<file path="src/rtl/core_ctrl_if.sv">
`timescale 1ns/1ps
// core_ctrl_if
// Bundles the sequencer's handshake and strobe signals.
//   master : the sequencer (core_ctrl). It drives the fetch/data requests,
//            the datapath strobes and the status outputs.
//   slave  : the datapath/memory side. It drives start, the acks, the fetched
//            instruction and the EXE result.
// Signals:
//   start            leave IDLE and begin fetching
//   imem_req/ack     instruction fetch handshake; inst is valid with imem_ack
//   ir_we            instruction register load strobe
//   exe_result       EXE data_out (bit0 = branch condition)
//   dmem_req/we/ack  data access handshake (we: 1 = store)
//   rf_we, wb_sel    register-file writeback strobe and source select
//   pc_we, pc_sel    PC update strobe and source select
//   halted, illegal  stop status and its cause
//   instret          retired-instruction count
interface core_ctrl_if #(
  parameter int IW = 32,
  parameter int DW = 32
);
  logic          start;
  logic          imem_req;
  logic          imem_ack;
  logic [IW-1:0] inst;
  logic          ir_we;
  logic [DW-1:0] exe_result;
  logic          dmem_req;
  logic          dmem_we;
  logic          dmem_ack;
  logic          rf_we;
  logic [1:0]    wb_sel;
  logic          pc_we;
  logic [1:0]    pc_sel;
  logic          halted;
  logic          illegal;
  logic [31:0]   instret;

  modport master (
    input  start, imem_ack, inst, exe_result, dmem_ack,
    output imem_req, ir_we, dmem_req, dmem_we, rf_we, wb_sel,
           pc_we, pc_sel, halted, illegal, instret
  );

  modport slave (
    output start, imem_ack, inst, exe_result, dmem_ack,
    input  imem_req, ir_we, dmem_req, dmem_we, rf_we, wb_sel,
           pc_we, pc_sel, halted, illegal, instret
  );
endinterface

</file>
<file path="src/rtl/core_ctrl.sv">
`timescale 1ns/1ps
// core_ctrl
// Multi-cycle sequencer for the single-issue RV32I core. Steps each
// instruction through FETCH, DECODE, EXECUTE, optional MEM and WB, drives the
// PC / IR / register-file strobes and the memory handshakes, halts on SYSTEM
// or illegal encodings and counts retired instructions.
// Ports:
//   clk  rising-edge clock
//   rst  synchronous, active-high reset
//   bus  core_ctrl_if.master (handshakes, strobes, status, instret)
//
// state    | meaning
// ---------+-----------------------------------------------------------
// IDLE     | waiting for start, all strobes low
// FETCH    | imem_req held until imem_ack; IR loads on the ack cycle
// DECODE   | register-file read; legality check of the latched IR
// EXECUTE  | exe_result valid; branches resolve and retire here
// MEM      | dmem_req held until dmem_ack; stores retire on the ack
// WB       | register-file write (unless rd = x0), PC update, retire
// HALT     | stopped; only rst leaves this state
module core_ctrl #(
  parameter int IW = 32,
  parameter int DW = 32
) (
  input  logic        clk,
  input  logic        rst,
  core_ctrl_if.master bus
);

  localparam logic [2:0] S_IDLE    = 3'd0;
  localparam logic [2:0] S_FETCH   = 3'd1;
  localparam logic [2:0] S_DECODE  = 3'd2;
  localparam logic [2:0] S_EXECUTE = 3'd3;
  localparam logic [2:0] S_MEM     = 3'd4;
  localparam logic [2:0] S_WB      = 3'd5;
  localparam logic [2:0] S_HALT    = 3'd6;

  localparam logic [4:0] OPC_OP     = 5'b01100;
  localparam logic [4:0] OPC_OP_IMM = 5'b00100;
  localparam logic [4:0] OPC_LOAD   = 5'b00000;
  localparam logic [4:0] OPC_STORE  = 5'b01000;
  localparam logic [4:0] OPC_BRANCH = 5'b11000;
  localparam logic [4:0] OPC_JAL    = 5'b11011;
  localparam logic [4:0] OPC_JALR   = 5'b11001;
  localparam logic [4:0] OPC_LUI    = 5'b01101;
  localparam logic [4:0] OPC_AUIPC  = 5'b00101;
  localparam logic [4:0] OPC_SYSTEM = 5'b11100;

  localparam logic [1:0] WB_EXE  = 2'd0;
  localparam logic [1:0] WB_LOAD = 2'd1;
  localparam logic [1:0] WB_PC4  = 2'd2;

  localparam logic [1:0] PC_PC4  = 2'd0;
  localparam logic [1:0] PC_BR   = 2'd1;
  localparam logic [1:0] PC_JUMP = 2'd2;

  logic [2:0]    state_q, state_d;
  logic [IW-1:0] ir_q;
  logic [31:0]   instret_q;
  logic          illegal_q;

  logic [4:0] opc;
  logic       is_load, is_store, is_branch, is_jump, is_system, is_legal;

  logic       imem_req, ir_we, dmem_req, dmem_we, rf_we, pc_we;
  logic [1:0] wb_sel, pc_sel;
  logic       retire, set_illegal;

  // Only the opcode, rd and the low two bits of IR matter to sequencing;
  // the upper EXE result bits only matter to the datapath.
  logic unused_bits;
  assign unused_bits = ^{ir_q[IW-1:12], bus.exe_result[DW-1:1]};

  always_comb begin
    opc       = ir_q[6:2];
    is_load   = (opc == OPC_LOAD);
    is_store  = (opc == OPC_STORE);
    is_branch = (opc == OPC_BRANCH);
    is_jump   = (opc == OPC_JAL) || (opc == OPC_JALR);
    is_system = (opc == OPC_SYSTEM);
    is_legal  = 1'b0;
    if (ir_q[1:0] == 2'b11) begin
      case (opc)
        OPC_OP, OPC_OP_IMM, OPC_LOAD, OPC_STORE, OPC_BRANCH,
        OPC_JAL, OPC_JALR, OPC_LUI, OPC_AUIPC, OPC_SYSTEM: is_legal = 1'b1;
        default: is_legal = 1'b0;
      endcase
    end
  end

  always_comb begin
    state_d     = state_q;
    imem_req    = 1'b0;
    ir_we       = 1'b0;
    dmem_req    = 1'b0;
    dmem_we     = 1'b0;
    rf_we       = 1'b0;
    wb_sel      = WB_EXE;
    pc_we       = 1'b0;
    pc_sel      = PC_PC4;
    retire      = 1'b0;
    set_illegal = 1'b0;

    case (state_q)
      S_IDLE: begin
        if (bus.start) state_d = S_FETCH;
      end

      S_FETCH: begin
        imem_req = 1'b1;
        if (bus.imem_ack) begin
          ir_we   = 1'b1;
          state_d = S_DECODE;
        end
      end

      S_DECODE: begin
        if (is_legal) begin
          state_d = S_EXECUTE;
        end else begin
          set_illegal = 1'b1;
          state_d     = S_HALT;
        end
      end

      S_EXECUTE: begin
        if (is_branch) begin
          pc_we   = 1'b1;
          pc_sel  = bus.exe_result[0] ? PC_BR : PC_PC4;
          retire  = 1'b1;
          state_d = S_FETCH;
        end else if (is_load || is_store) begin
          state_d = S_MEM;
        end else if (is_system) begin
          state_d = S_HALT;
        end else begin
          state_d = S_WB;
        end
      end

      S_MEM: begin
        dmem_req = 1'b1;
        dmem_we  = is_store;
        if (bus.dmem_ack) begin
          if (is_store) begin
            pc_we   = 1'b1;
            retire  = 1'b1;
            state_d = S_FETCH;
          end else begin
            state_d = S_WB;
          end
        end
      end

      S_WB: begin
        rf_we   = (ir_q[11:7] != 5'd0);
        pc_we   = 1'b1;
        retire  = 1'b1;
        state_d = S_FETCH;
        if (is_load) begin
          wb_sel = WB_LOAD;
        end else if (is_jump) begin
          wb_sel = WB_PC4;
          pc_sel = PC_JUMP;
        end
      end

      S_HALT: begin
        state_d = S_HALT;
      end

      default: begin
        state_d = S_IDLE;
      end
    endcase
  end

  always_ff @(posedge clk) begin
    if (rst) begin
      state_q   <= S_IDLE;
      ir_q      <= '0;
      instret_q <= '0;
      illegal_q <= 1'b0;
    end else begin
      state_q <= state_d;
      if (ir_we)       ir_q      <= bus.inst;
      if (retire)      instret_q <= instret_q + 32'd1;
      if (set_illegal) illegal_q <= 1'b1;
    end
  end

  assign bus.imem_req = imem_req;
  assign bus.ir_we    = ir_we;
  assign bus.dmem_req = dmem_req;
  assign bus.dmem_we  = dmem_we;
  assign bus.rf_we    = rf_we;
  assign bus.wb_sel   = wb_sel;
  assign bus.pc_we    = pc_we;
  assign bus.pc_sel   = pc_sel;
  assign bus.halted   = (state_q == S_HALT);
  assign bus.illegal  = illegal_q;
  assign bus.instret  = instret_q;

endmodule

</file>
<file path="src/flat_wrapper.sv">
// flat-port wrapper written by rule: the top's interface ports become plain ports
module core_ctrl_flat 
#(
  parameter int IW = 32,
  parameter int DW = 32
)
  (clk, rst, bus_start, bus_imem_ack, bus_inst, bus_exe_result, bus_dmem_ack, bus_imem_req, bus_ir_we, bus_dmem_req, bus_dmem_we, bus_rf_we, bus_wb_sel, bus_pc_we, bus_pc_sel, bus_halted, bus_illegal, bus_instret);
  core_ctrl_if #(.IW(IW), .DW(DW)) bus_i ();
  input  logic clk;
  input  logic rst;
  input wire logic [$bits(bus_i.start)-1:0] bus_start;
  input wire logic [$bits(bus_i.imem_ack)-1:0] bus_imem_ack;
  input wire logic [$bits(bus_i.inst)-1:0] bus_inst;
  input wire logic [$bits(bus_i.exe_result)-1:0] bus_exe_result;
  input wire logic [$bits(bus_i.dmem_ack)-1:0] bus_dmem_ack;
  output wire logic [$bits(bus_i.imem_req)-1:0] bus_imem_req;
  output wire logic [$bits(bus_i.ir_we)-1:0] bus_ir_we;
  output wire logic [$bits(bus_i.dmem_req)-1:0] bus_dmem_req;
  output wire logic [$bits(bus_i.dmem_we)-1:0] bus_dmem_we;
  output wire logic [$bits(bus_i.rf_we)-1:0] bus_rf_we;
  output wire logic [$bits(bus_i.wb_sel)-1:0] bus_wb_sel;
  output wire logic [$bits(bus_i.pc_we)-1:0] bus_pc_we;
  output wire logic [$bits(bus_i.pc_sel)-1:0] bus_pc_sel;
  output wire logic [$bits(bus_i.halted)-1:0] bus_halted;
  output wire logic [$bits(bus_i.illegal)-1:0] bus_illegal;
  output wire logic [$bits(bus_i.instret)-1:0] bus_instret;
  assign bus_i.start = bus_start;
  assign bus_i.imem_ack = bus_imem_ack;
  assign bus_i.inst = bus_inst;
  assign bus_i.exe_result = bus_exe_result;
  assign bus_i.dmem_ack = bus_dmem_ack;
  assign bus_imem_req = bus_i.imem_req;
  assign bus_ir_we = bus_i.ir_we;
  assign bus_dmem_req = bus_i.dmem_req;
  assign bus_dmem_we = bus_i.dmem_we;
  assign bus_rf_we = bus_i.rf_we;
  assign bus_wb_sel = bus_i.wb_sel;
  assign bus_pc_we = bus_i.pc_we;
  assign bus_pc_sel = bus_i.pc_sel;
  assign bus_halted = bus_i.halted;
  assign bus_illegal = bus_i.illegal;
  assign bus_instret = bus_i.instret;
  core_ctrl #(.IW(IW), .DW(DW)) u_core (.clk(clk), .rst(rst), .bus(bus_i));
endmodule
</file>
<file path="config.mk">
export PLATFORM = ihp-sg13g2
export DESIGN_NAME = core_ctrl_flat
export DESIGN_NICKNAME = d
export VERILOG_FILES = /design/src/rtl/core_ctrl_if.sv /design/src/rtl/core_ctrl.sv /design/src/flat_wrapper.sv
export SDC_FILE = /design/constraint.sdc
export NUM_CORES = 1
export LEC_CHECK = 0
export BUFFER_PORTS_ARGS = -buffer_cell sg13g2_buf_4
export CAP_MARGIN = 30
export CORE_MARGIN = 20
export CORE_UTILIZATION = 51
export DETAILED_ROUTE_END_ITERATION = 6
export GPL_TIMING_DRIVEN = 0
export HOLD_SLACK_MARGIN = 0.15
export MAX_ROUTING_LAYER = Metal4
export PLACE_DENSITY_LB_ADDON = 0.25
export RECOVER_POWER = 100
export SYNTH_ARGS = -nofsm -noshare
export SYNTH_HDL_FRONTEND = slang
export SYNTH_SLANG_ARGS = --single-unit
</file>
<file path="constraint.sdc">
create_clock -name clk -period 1.8 [get_ports clk]
set_input_delay 0.18 -clock clk [delete_from_list [all_inputs] [get_ports clk]]
set_output_delay 0.18 -clock clk [all_outputs]
set_load 0.02 [all_outputs]
</file>
==> metrics.md, run 1 <==
| Metric | Value |
|---|---|
| Outcome | complete, no violations |
| First-pass GRT wire length | 18,080 um |
| # port buffers | 60 |
| CTS tree | done |
| Leakage power total | 198.8 nW |
| Cell Int Power | 1.788 mW |
| CP endpoint kind | primary output |
| Syn Area/Cell | 15.68 um2 |
| Sequential share of power | 69.9% |
| Commonest non-fill, non-tap cells in the layout | 77 x buf_1, 49 x dfrbpq_1, 49 x tiehi |
| Data required, critical path | 1620 ps |
| # diodes | 0 |
| Core area | 0.009480 mm2 |
| Total power | 2.169 mW |
| Post-Route WL | 11,230 um |
| Sequential area share after synthesis | 46.40% |
| Avg WL per Cell | 22.78 um |
| Vias | 2,765 |
| GR Overflow Total | 0 |
| Reg clk slew, reported paths | 50 ps |
| I/O pins | 113 |
| Row cnt | 25 |
| DR pass1 iterations | 4 |
| R2R Setup Slk | 100 ps |
| Worst setup SP type | register |
| Tap Cells | 0 |
| Final min period | 1714 ps |
| Hold Crit Class | in2reg |
| Area delta synth->final | 30.45% |
| Logic gate share of total power | 9.7% |
| CTS Buffer Depth | 2 |
| Die W | 140.7 um |
| Clock Skew | 8.145 ps |
| Final #Nets | 557 |
| Max-fanout violation count | 0 |
| VDD IR-drop max | 4.334 mV |
| Most common cell after layout, fill and taps aside | buf_1 |
| Final Hold Viols | 0 |
| Die area | 0.01980 mm2 |
| Number of distinct library cells after synthesis | 27 |
| Final setup violation count | 0 |
| Slew HR | 87.23% |
| Area leader, netlist | dfrbpq_1 |
| Initial Utilization | 54.56% |
| Vias/cell | 5.609 |
| DP Wirelength | 8669 um |
| Period utilization | 95.25% |
| Measured slew at the worst slew-check pin | 320.3 ps |
| Pwr Density | 321.5 mW/mm2 |
| Yosys warnings | 1 |
| Crit Path Max Fanout | 8 |
| Root buffer cell | buf_4 |
| H-tree depth | 3 |
| Max cap viols | 0 |
| Clock Latency Late Sink | 240 ps |
| NetSw | 0.3811 mW |
| Setup WS post-layout | 85.55 ps |
| Dpl ws | -27.91 ps |
| WS Path Type | reg2out |
| Post-route ant nets | 0 |
| FF+latch count, synth | 49 |
| Initial antenna violation count | 0 |
| Largest net degree at the start of global routing | 9 |
| Synth top area cells | dfrbpq_1 46%, mux2_1 8.1%, nor2_1 5.2% |
| Clock power frac | 20.4% |
| Sink Count | 49 |
| CP arrival | 1530 ps |
| Total Routing Usage GR | 11.18% |
| Post-Syn Instances | 330 |
| Initial DRC count | 137 |
| Number of global-route vias before repair | 2,854 |
| Chip height | 140.7 um |
| Sw Ratio | 17.57% |
| Top cell type's share of synthesized area | 46.40% |
| DRC | 0 |
| Num CTS Buffers | 9 |
| F_max | 0.5833 GHz |
| Slew Limit Fails | 0 |
| Cell area after synthesis | 0.005173 mm2 |
| Global placer's final weighted congestion | 0.6282 |
| Share of layout cells above drive strength 1 | 10.14% |
-- metrics by stage --
step	instances	setup TNS, ps	utilization [%]	instance area [um2]	hold WS, ps
2_1_floorplan	378	0	-	5521	266.1
3_3_place_gp	438	0	67.43	6392	280.7
3_5_place_dp	460	-46.75	69.11	6552	284.2
4_1_cts	490	0	73.24	6944	167.2
5_1_grt	493	-25.64	71.18	6748	167.4
6_report	493	0	71.18	6748	178.2
-- power by group through the flow --
| stage | sequential [mW] | combinational [mW] | clock (mW) |
|---|---|---|---|
| after floorplan | 1.53 | 0.111 | 0 |
| after global placement | 1.54 | 0.172 | 0 |
| after detailed placement | 1.54 | 0.187 | 0 |
| after CTS | 1.51 | 0.205 | 0.457 |
| after global routing | 1.52 | 0.234 | 0.495 |
| final | 1.52 | 0.211 | 0.442 |
-- path summary, 6_finish.rpt --
path,endpoint,depth (start not counted),startpoint
setup / recovery,bus_pc_we,9,u_core.ir_q[4]$_SDFFE_PP0P_
hold / removal,u_core.bus.instret[26]$_SDFFE_PP0P_,3,rst
setup reg to reg,u_core.bus.instret[30]$_SDFFE_PP0P_,8,u_core.bus.instret[2]$_SDFFE_PP0P_
hold reg to reg,u_core.bus.illegal$_SDFFE_PP0P_,2,u_core.bus.illegal$_SDFFE_PP0P_
-- cells in the mapped netlist --
| master | number |
|---|---|
| a21o_1 | 2 |
| a21oi_1 | 26 |
| a221oi_1 | 1 |
| and2_1 | 4 |
| and4_1 | 11 |
| buf_1 | 18 |
| buf_2 | 3 |
| buf_4 | 1 |
| dfrbpq_1 | 49 |
| inv_1 | 14 |
| mux2_1 | 23 |
| nand2_1 | 30 |
| nand2b_1 | 6 |
| nand3_1 | 18 |
| nand3b_1 | 4 |
| nand4_1 | 12 |
| nor2_1 | 37 |
| nor2b_1 | 23 |
| nor3_1 | 12 |
| nor4_1 | 6 |
| nor4_2 | 5 |
| o21ai_1 | 14 |
| or2_1 | 2 |
| or3_1 | 6 |
| or4_1 | 1 |
| tiehi | 1 |
| xnor2_1 | 1 |
-- routing by layer --
layer / routed length [um] / GRT usage, %
Metal5: 0 / -
Metal4: 322 / 0
Metal3: 4780 / 12.15
Metal2: 6127 / 21.08
-- logic make-up after synthesis --
kind of cell           after synthesis  share of synthesized area, %
AO/OA/AOI/OAI                       43                         7.787
XOR/XNOR                             1                        0.2806
buffers and inverters               36                         4.805
flip-flops                          49                         46.40
multiplexers                        23                         8.067
other                                1                        0.1403
AND/OR/NAND/NOR                    177                         32.51
-- state kept, by name, indices dropped and copies added, names as in the netlist, named ones only --
register / cells
u_core.bus.instret: 32
u_core.ir_q: 12
u_core.state_q: 3
u_core.bus.illegal: 1
-- worst max-delay path, cell delays in order, from the launching register on --
cell and delay, ps:
dfrbpq_1 180, buf_2 80, buf_2 110, or4_1 260, nor4_2 160, nor3_2 100, inv_1 50, buf_2 90
buf_2 130, buf_4 130
-- final cells by class --
cell class | count | area (um2)
Inverter | 14 | 76.20
Buffer | 22 | 172.4
Sequential cell | 49 | 2400
Multi-Input combinational cell | 244 | 2558
Clock buffer | 9 | 130.6
Timing Repair Buffer | 99 | 1016
Fill cell | 486 | 2732
Clock inverter | 7 | 38.10
Tie cell | 49 | 355.6
-- timing repair --
item / in CTS / in global routing
hold buffers: 13 / 0
hold endpoints to repair: 13 / 0
endpoints found under the setup margin: 5 / 16
resized for setup: 2 / 6
setup buffers: 1 / 3
pin swaps: 1 / 3
Power figures use the tool's default switching activity.
==> run 2: changes to the inputs <==
Settings changed: CORE_ASPECT_RATIO set to 1.25.
==> run 2 against run 1 <==
  * Cell area decreased by 1.3%
  * Global-route usage about the same
  * Power decreased by 0.41%
  * Register-to-register slack got worse by 40 ps
  * Critical path type is now reg2reg
  * Critical endpoint is now u_core.bus.instret[6]$_SDFFE_PP0P_
==> metrics.md, run 2 (same netlist as run 1, synthesis figures left out) <==
| Metric | Value |
|---|---|
| Largest net degree at the start of global routing | 9 (unchanged) |
| VDD IR-drop max | 4.039 mV (-6.8%) |
| Global placer's final weighted congestion | 0.6500 (+3.5%) |
| Row cnt | 29 (+16%) |
| Area delta synth->final | 28.80% |
| Dpl ws | 65.78 ps (+93.69 ps) |
| Post-route ant nets | 0 (unchanged) |
| Leakage power total | 231.1 nW (+16%) |
| GR Overflow Total | 0 (unchanged) |
| Total Routing Usage GR | 11.17% (about the same) |
| Tap Cells | 0 (unchanged) |
| Vias | 2,802 (+1.3%) |
| Number of global-route vias before repair | 2,724 (-4.6%) |
| Hold WS | 218.6 ps (+40.39 ps) |
| Routed length on Metal3 | 4137 um (-13%) |
| Reg clk slew, reported paths | 50 ps (about the same) |
| Initial antenna violation count | 0 (unchanged) |
| Core area | 0.009839 mm2 (+3.8%) |
| DRC | 0 (unchanged) |
| Clock Skew | 8.717 ps (+0.5722 ps) |
| Measured slew at the worst slew-check pin | 290.4 ps (-29.91 ps) |
| Share of layout cells above drive strength 1 | 7.520% (-2.6 points) |
| Outcome | complete, no violations |
| CP arrival | 1850 ps (+320 ps) |
| # diodes | 0 (unchanged) |
| Post-Route WL | 11,270 um (+0.34%) |
| Final setup violation count | 0 (unchanged) |
| Crit Path Max Fanout | 8 (unchanged) |
| CTS Buffer Depth | 2 (unchanged) |
| I/O pins | 113 (unchanged) |
| Final min period | 1737 ps (+22.17 ps) |
| Root buffer cell | buf_4 |
| Chip height | 152.6 um (+8.5%) |
| Data required, critical path | 1920 ps (+300 ps) |
| Metal4 wire len | 456 um (+42%) |
| Pwr Density | 324.3 mW/mm2 (+0.87%) |
| Fin util | 67.71% (-3.5 points) |
| Final #Nets | 556 (-0.18%) |
| Initial DRC count | 180 (+31%) |
| CP endpoint kind | register |
| Avg WL per Cell | 22.90 um (+0.54%) |
| Setup WS post-layout | 63.37 ps (-22.17 ps) |
| F_max | 0.5758 GHz (-1.3%) |
| Num CTS Buffers | 9 (unchanged) |
| Max cap viols | 0 (unchanged) |
| Die W | 130.1 um (-7.6%) |
| Dpl cell area | 0.006552 mm2 (unchanged) |
| Area of the multi-input gates | 0.002527 mm2 (-1.2%) |
| Initial Utilization | 52.57% (-2.0 points) |
| # port buffers | 60 (unchanged) |
| Most common cell after layout, fill and taps aside | buf_1 |
| H-tree depth | 3 (unchanged) |
| Slew HR | 88.42% (+1.2 points) |
| TNS Setup | 0 ps (unchanged) |
| # fillers | 481 (-1.0%) |
| CTS tree | done |
| Metal2 Routed Length | 6675 um (+8.9%) |
| DP Wirelength | 8673 um (about the same) |
| Period utilization | 96.48% (+1.2 points) |
| Final Hold Viols | 0 (unchanged) |
| DR pass1 iterations | 4 (unchanged) |
| Sink Count | 49 (unchanged) |
| First-pass GRT wire length | 18,030 um (-0.28%) |
| Die area | 0.01985 mm2 (+0.26%) |
| Vias/cell | 5.695 (+1.5%) |
| Hold Crit Class | in2reg |
| Commonest non-fill, non-tap cells in the layout | 84 x buf_1, 49 x dfrbpq_1, 49 x tiehi |
| WS Path Type | reg2reg |
| RSZ-0062 raised after global routing | false |
| Design area | 0.006662 mm2 (-1.3%) |
| Register area | 0.002400 mm2 (unchanged) |
| Clock Latency Late Sink | 230 ps (about the same) |
| Slew Limit Fails | 0 (unchanged) |
| Max-fanout violation count | 0 (unchanged) |
| Largest register FFs | 32 (unchanged) |
| Worst setup SP type | register |
run 2: changes by cell type in the layout (fill, tap and decap cells not counted), sizes merged:
cell,before,now
dlygate4sd2,0,1
buf,117,115
run 2: metal layers:
metal	track usage (%)	vias up	share of wire, %
Metal1	-	1462	-
Metal2	23.83	1248	59
Metal3	10.04	92	37
Metal4	0.04762	0	4.0
Metal5	-	-	0
run 2: final timing paths:
path	start	endpoint	slack [ps]	cells past startpoint
setup / recovery	u_core.ir_q[4]$_SDFFE_PP0P_	u_core.bus.instret[6]$_SDFFE_PP0P_	60	9
hold / removal	rst	u_core.bus.instret[5]$_SDFFE_PP0P_	220	3
setup reg to reg	u_core.ir_q[4]$_SDFFE_PP0P_	u_core.bus.instret[6]$_SDFFE_PP0P_	60	9
hold reg to reg	u_core.bus.illegal$_SDFFE_PP0P_	u_core.bus.illegal$_SDFFE_PP0P_	300	2
run 2: timing repair:
action | CTS | global route
setup buffers | 0 | 3
hold buffers | 13 | 0
setup endpoints to repair | 0 | 14
gates resized for setup | 0 | 3
endpoints found under the hold margin | 13 | 0
run 2: cell type report:
cell class	count	area share, %
multi-input combinational	244	37.94
sequential	49	36.03
timing repair buffer	98	14.46
tie	49	5.338
buffer	22	2.560
clock buffer	9	1.961
inverter	14	1.144
clock inverter	7	0.5719
run 2: power breakdown:
group          switching [mW]  total, mW  internal, mW
Sequential             0.0142       1.52          1.50
Combinational           0.118      0.202        0.0846
Clock                   0.247      0.443         0.196
Total                   0.378       2.16          1.78
run 2: metrics by stage:
stage / power [mW] / cells
finish: 2.161 / 492
global route: 2.239 / 492
CTS: 2.178 / 489
detailed placement: 1.723 / 460
global placement: 1.707 / 438
floorplan: 1.645 / 378
run 2: critical path, stage by stage, from the launching register on:
cell      delay [ps]
dfrbpq_1         180
buf_1             80
buf_1            150
or4_1            250
nor4_1           150
nor3_1           120
buf_2            120
buf_1            180
nor4_1           200
mux2_1           200
==> run 3: changes to the inputs <==
Settings changed: BUFFER_PORTS_ARGS -buffer_cell sg13g2_buf_4 to not set, CORE_UTILIZATION 51 to 61, DONT_BUFFER_PORTS set to 1.
==> run 3 against run 2 <==
  * Power fell by 1.3%
  * Clock power is 2% lower
  * Largest cell class unchanged
  * Setup slack improved by 29 ps
  * Register-to-register slack improved by 30 ps
  * First-iteration DRC count down 7.8%
  * Clock skew barely moved
  * Sequential cell count is the same
==> metrics.md, run 3 (same netlist as run 1, synthesis figures left out) <==
| Metric | Value |
|---|---|
| Outcome | complete, no violations |
| Number of global-route vias before repair | 2,506 (-8.0%) |
| NetSw | 0.3657 mW (-3.3%) |
| Post-route ant nets | 0 (unchanged) |
| Largest stage delay on the critical path | 280 ps (+30 ps) |
| Final #Nets | 495 (-11%) |
| Final min period | 1707 ps (-29.19 ps) |
| Core area | 0.008067 mm2 (-18%) |
| Vias/cell | 5.988 (+5.1%) |
| Row cnt | 26 (-10%) |
| # diodes | 0 (unchanged) |
| Final Hold Viols | 0 (unchanged) |
| Period utilization | 94.86% (-1.6 points) |
| GR Overflow Total | 0 (unchanged) |
| Buffer and inverter count on the worst path | 3 (-1) |
| WS Path Type | reg2reg |
| Finished Layout Cells | 431 (-12%) |
| Max cap viols | 0 (unchanged) |
| R2r startpoint | u_core.bus.instret[13]$_SDFFE_PP0P_ |
| Clock Latency Late Sink | 230 ps (about the same) |
| Leakage power total | 152.9 nW (-34%) |
| Chip height | 143.0 um (-6.3%) |
| F_max | 0.5857 GHz (+1.7%) |
| Initial Utilization | 64.13% (+12 points) |
| Crit Path Max Fanout | 8 (unchanged) |
| Largest net degree at the start of global routing | 9 (unchanged) |
| Sequential share of power | 71.2% (+1.1 points) |
| Slew Limit Fails | 0 (unchanged) |
| Logic gate share of total power | 8.3% (-1.1 points) |
| Die W | 122.4 um (-5.9%) |
| Sink Count | 49 (unchanged) |
| DP Wirelength | 8307 um (-4.2%) |
| Share of layout cells above drive strength 1 | 7.889% (+0.37 points) |
| Placed cell count | 400 (-13%) |
| Hold Crit Class | in2reg |
| DRC | 0 (unchanged) |
| DR pass1 iterations | 4 (unchanged) |
| Final setup violation count | 0 (unchanged) |
| R2R Setup Slk | 90 ps (+30 ps) |
| Routed length on Metal3 | 3990 um (-3.6%) |
| Commonest non-fill, non-tap cells in the layout | 49 x tiehi, 42 x dfrbpq_1, 36 x nor2_1 |
| CTS tree | done |
| CP top delay family | simple AND/OR/NAND/NOR gates |
| Clock power frac | 20.4% (about the same) |
| Initial DRC count | 166 (-7.8%) |
| CP max-delay cell | dfrbpq_1 |
| Vias | 2,581 (-7.9%) |
| Die area | 0.01749 mm2 (-12%) |
| Post-Route WL | 10,640 um (-5.6%) |
| H-tree depth | 3 (unchanged) |
| Clock Skew | 9.069 ps (+0.3513 ps) |
| CTS Buffer Depth | 2 (unchanged) |
| Avg WL per Cell | 24.69 um (+7.8%) |
| Max layer used | Metal4 |
| Total Routing Usage GR | 11.77% (+0.59 points) |
| Dpl cell area | 0.005681 mm2 (-13%) |
| Cell Int Power | 1.767 mW (-0.86%) |
| Worst Hold Launch | bus_imem_ack |
| Area of the multi-input gates | 0.002531 mm2 (+0.14%) |
| # port buffers | 0 (-100%) |
| Design area | 0.006129 mm2 (-8.0%) |
| Metal2 Routed Length | 6138 um (-8.0%) |
| Register area | 0.002413 mm2 (+0.53%) |
| Slew HR | 80.79% (-7.6 points) |
| CP dominant cell by count | nand4_1 |
| Critical path startpoint | u_core.bus.instret[13]$_SDFFE_PP0P_ |
| Area delta synth->final | 18.48% |
| Num CTS Buffers | 9 (unchanged) |
| Data required, critical path | 1920 ps (about the same) |
| First-pass GRT wire length | 16,390 um (-9.1%) |
| VDD IR-drop max | 3.769 mV (-6.7%) |
| Total power | 2.133 mW (-1.3%) |
| Root buffer cell | buf_4 |
| Pwr Density | 347.9 mW/mm2 (+7.3%) |
| Global placer's final weighted congestion | 0.6766 (+4.1%) |
| CP cell instances | nand4_1, nor4_2, buf_2, nand4_1, buf_4, buf_1, nor3_1, mux2_1 |
| I/O pins | 113 (unchanged) |
| Max-fanout violation count | 0 (unchanged) |
| Initial antenna violation count | 0 (unchanged) |
| Worst setup SP type | register |
| CP arrival | 1830 ps (-20 ps) |
| CP endpoint kind | register |
| Setup WS post-layout | 92.56 ps (+29.19 ps) |
| Tap Cells | 0 (unchanged) |
| Measured slew at the worst slew-check pin | 481.6 ps (+191.3 ps) |
| Metal4 wire len | 514 um (+13%) |
| Largest register FFs | 32 (unchanged) |
| RSZ-0062 raised after global routing | false |
| Reg clk slew, reported paths | 50 ps (about the same) |
| # fillers | 349 (-27%) |
| Hold WS | 158.3 ps (-60.26 ps) |
| Most common cell after layout, fill and taps aside | tiehi |
| Dpl ws | -39.19 ps (-105.0 ps) |
| Sw Ratio | 17.15% (-0.36 points) |
[run 3: cell count changes in the layout (fill, tap and decap cells not counted), sizes merged]
cell	change
buf	-61
dlygate4sd2	-1
dlygate4sd3	+1
[run 3: tightest hold or removal path, stage by stage]
cell	delay (ps)
nand2_2	70
nand2_1	50
a21oi_1	50
[run 3: area by class of cell]
cell class | count | share of cell area, %
Multi-Input combinational cell | 244 | 41.30
Sequential cell | 49 | 39.37
Timing Repair Buffer | 37 | 6.720
Tie cell | 49 | 5.802
Buffer | 22 | 2.812
Clock buffer | 9 | 2.131
Inverter | 14 | 1.243
Clock inverter | 7 | 0.6217
[run 3: per-layer routing]
layer / vias up / track usage, %
Metal1: 1342 / -
Metal5: - / -
Metal2: 1158 / 24.31
Metal4: 0 / 0.1630
Metal3: 81 / 11.03
[run 3: per-stage QoR]
stage          utilization [%]  setup TNS, ps
6_report                 75.98              0
5_1_grt                  75.98              0
4_1_cts                  75.55              0
3_5_place_dp             70.42         -141.2
3_3_place_gp             68.44              0
2_1_floorplan                -              0
[run 3: path summary, 6_finish.rpt]
path              cells after the start                                  end
hold reg to reg                       2         u_core.ir_q[11]$_SDFFE_PP0P_
hold / removal                        3         u_core.ir_q[11]$_SDFFE_PP0P_
setup / recovery                      8  u_core.bus.instret[28]$_SDFFE_PP0P_
setup reg to reg                      8  u_core.bus.instret[28]$_SDFFE_PP0P_
[run 3: timing repair]
item                                    4_1_cts  5_1_grt
hold buffers                                 14        0
hold endpoints to repair                     14        0
gates resized for setup                       3       16
setup buffers                                 1        0
pin swaps                                     1        1
endpoints found under the setup margin       11       23
[run 3: power by group through the flow]
stage	registers, mW	clock network (mW)	logic (mW)
detailed placement	1.54	0	0.151
floorplan	1.53	0	0.111
finish	1.52	0.436	0.178
CTS	1.52	0.450	0.171
global placement	1.54	0	0.135
global route	1.52	0.489	0.198
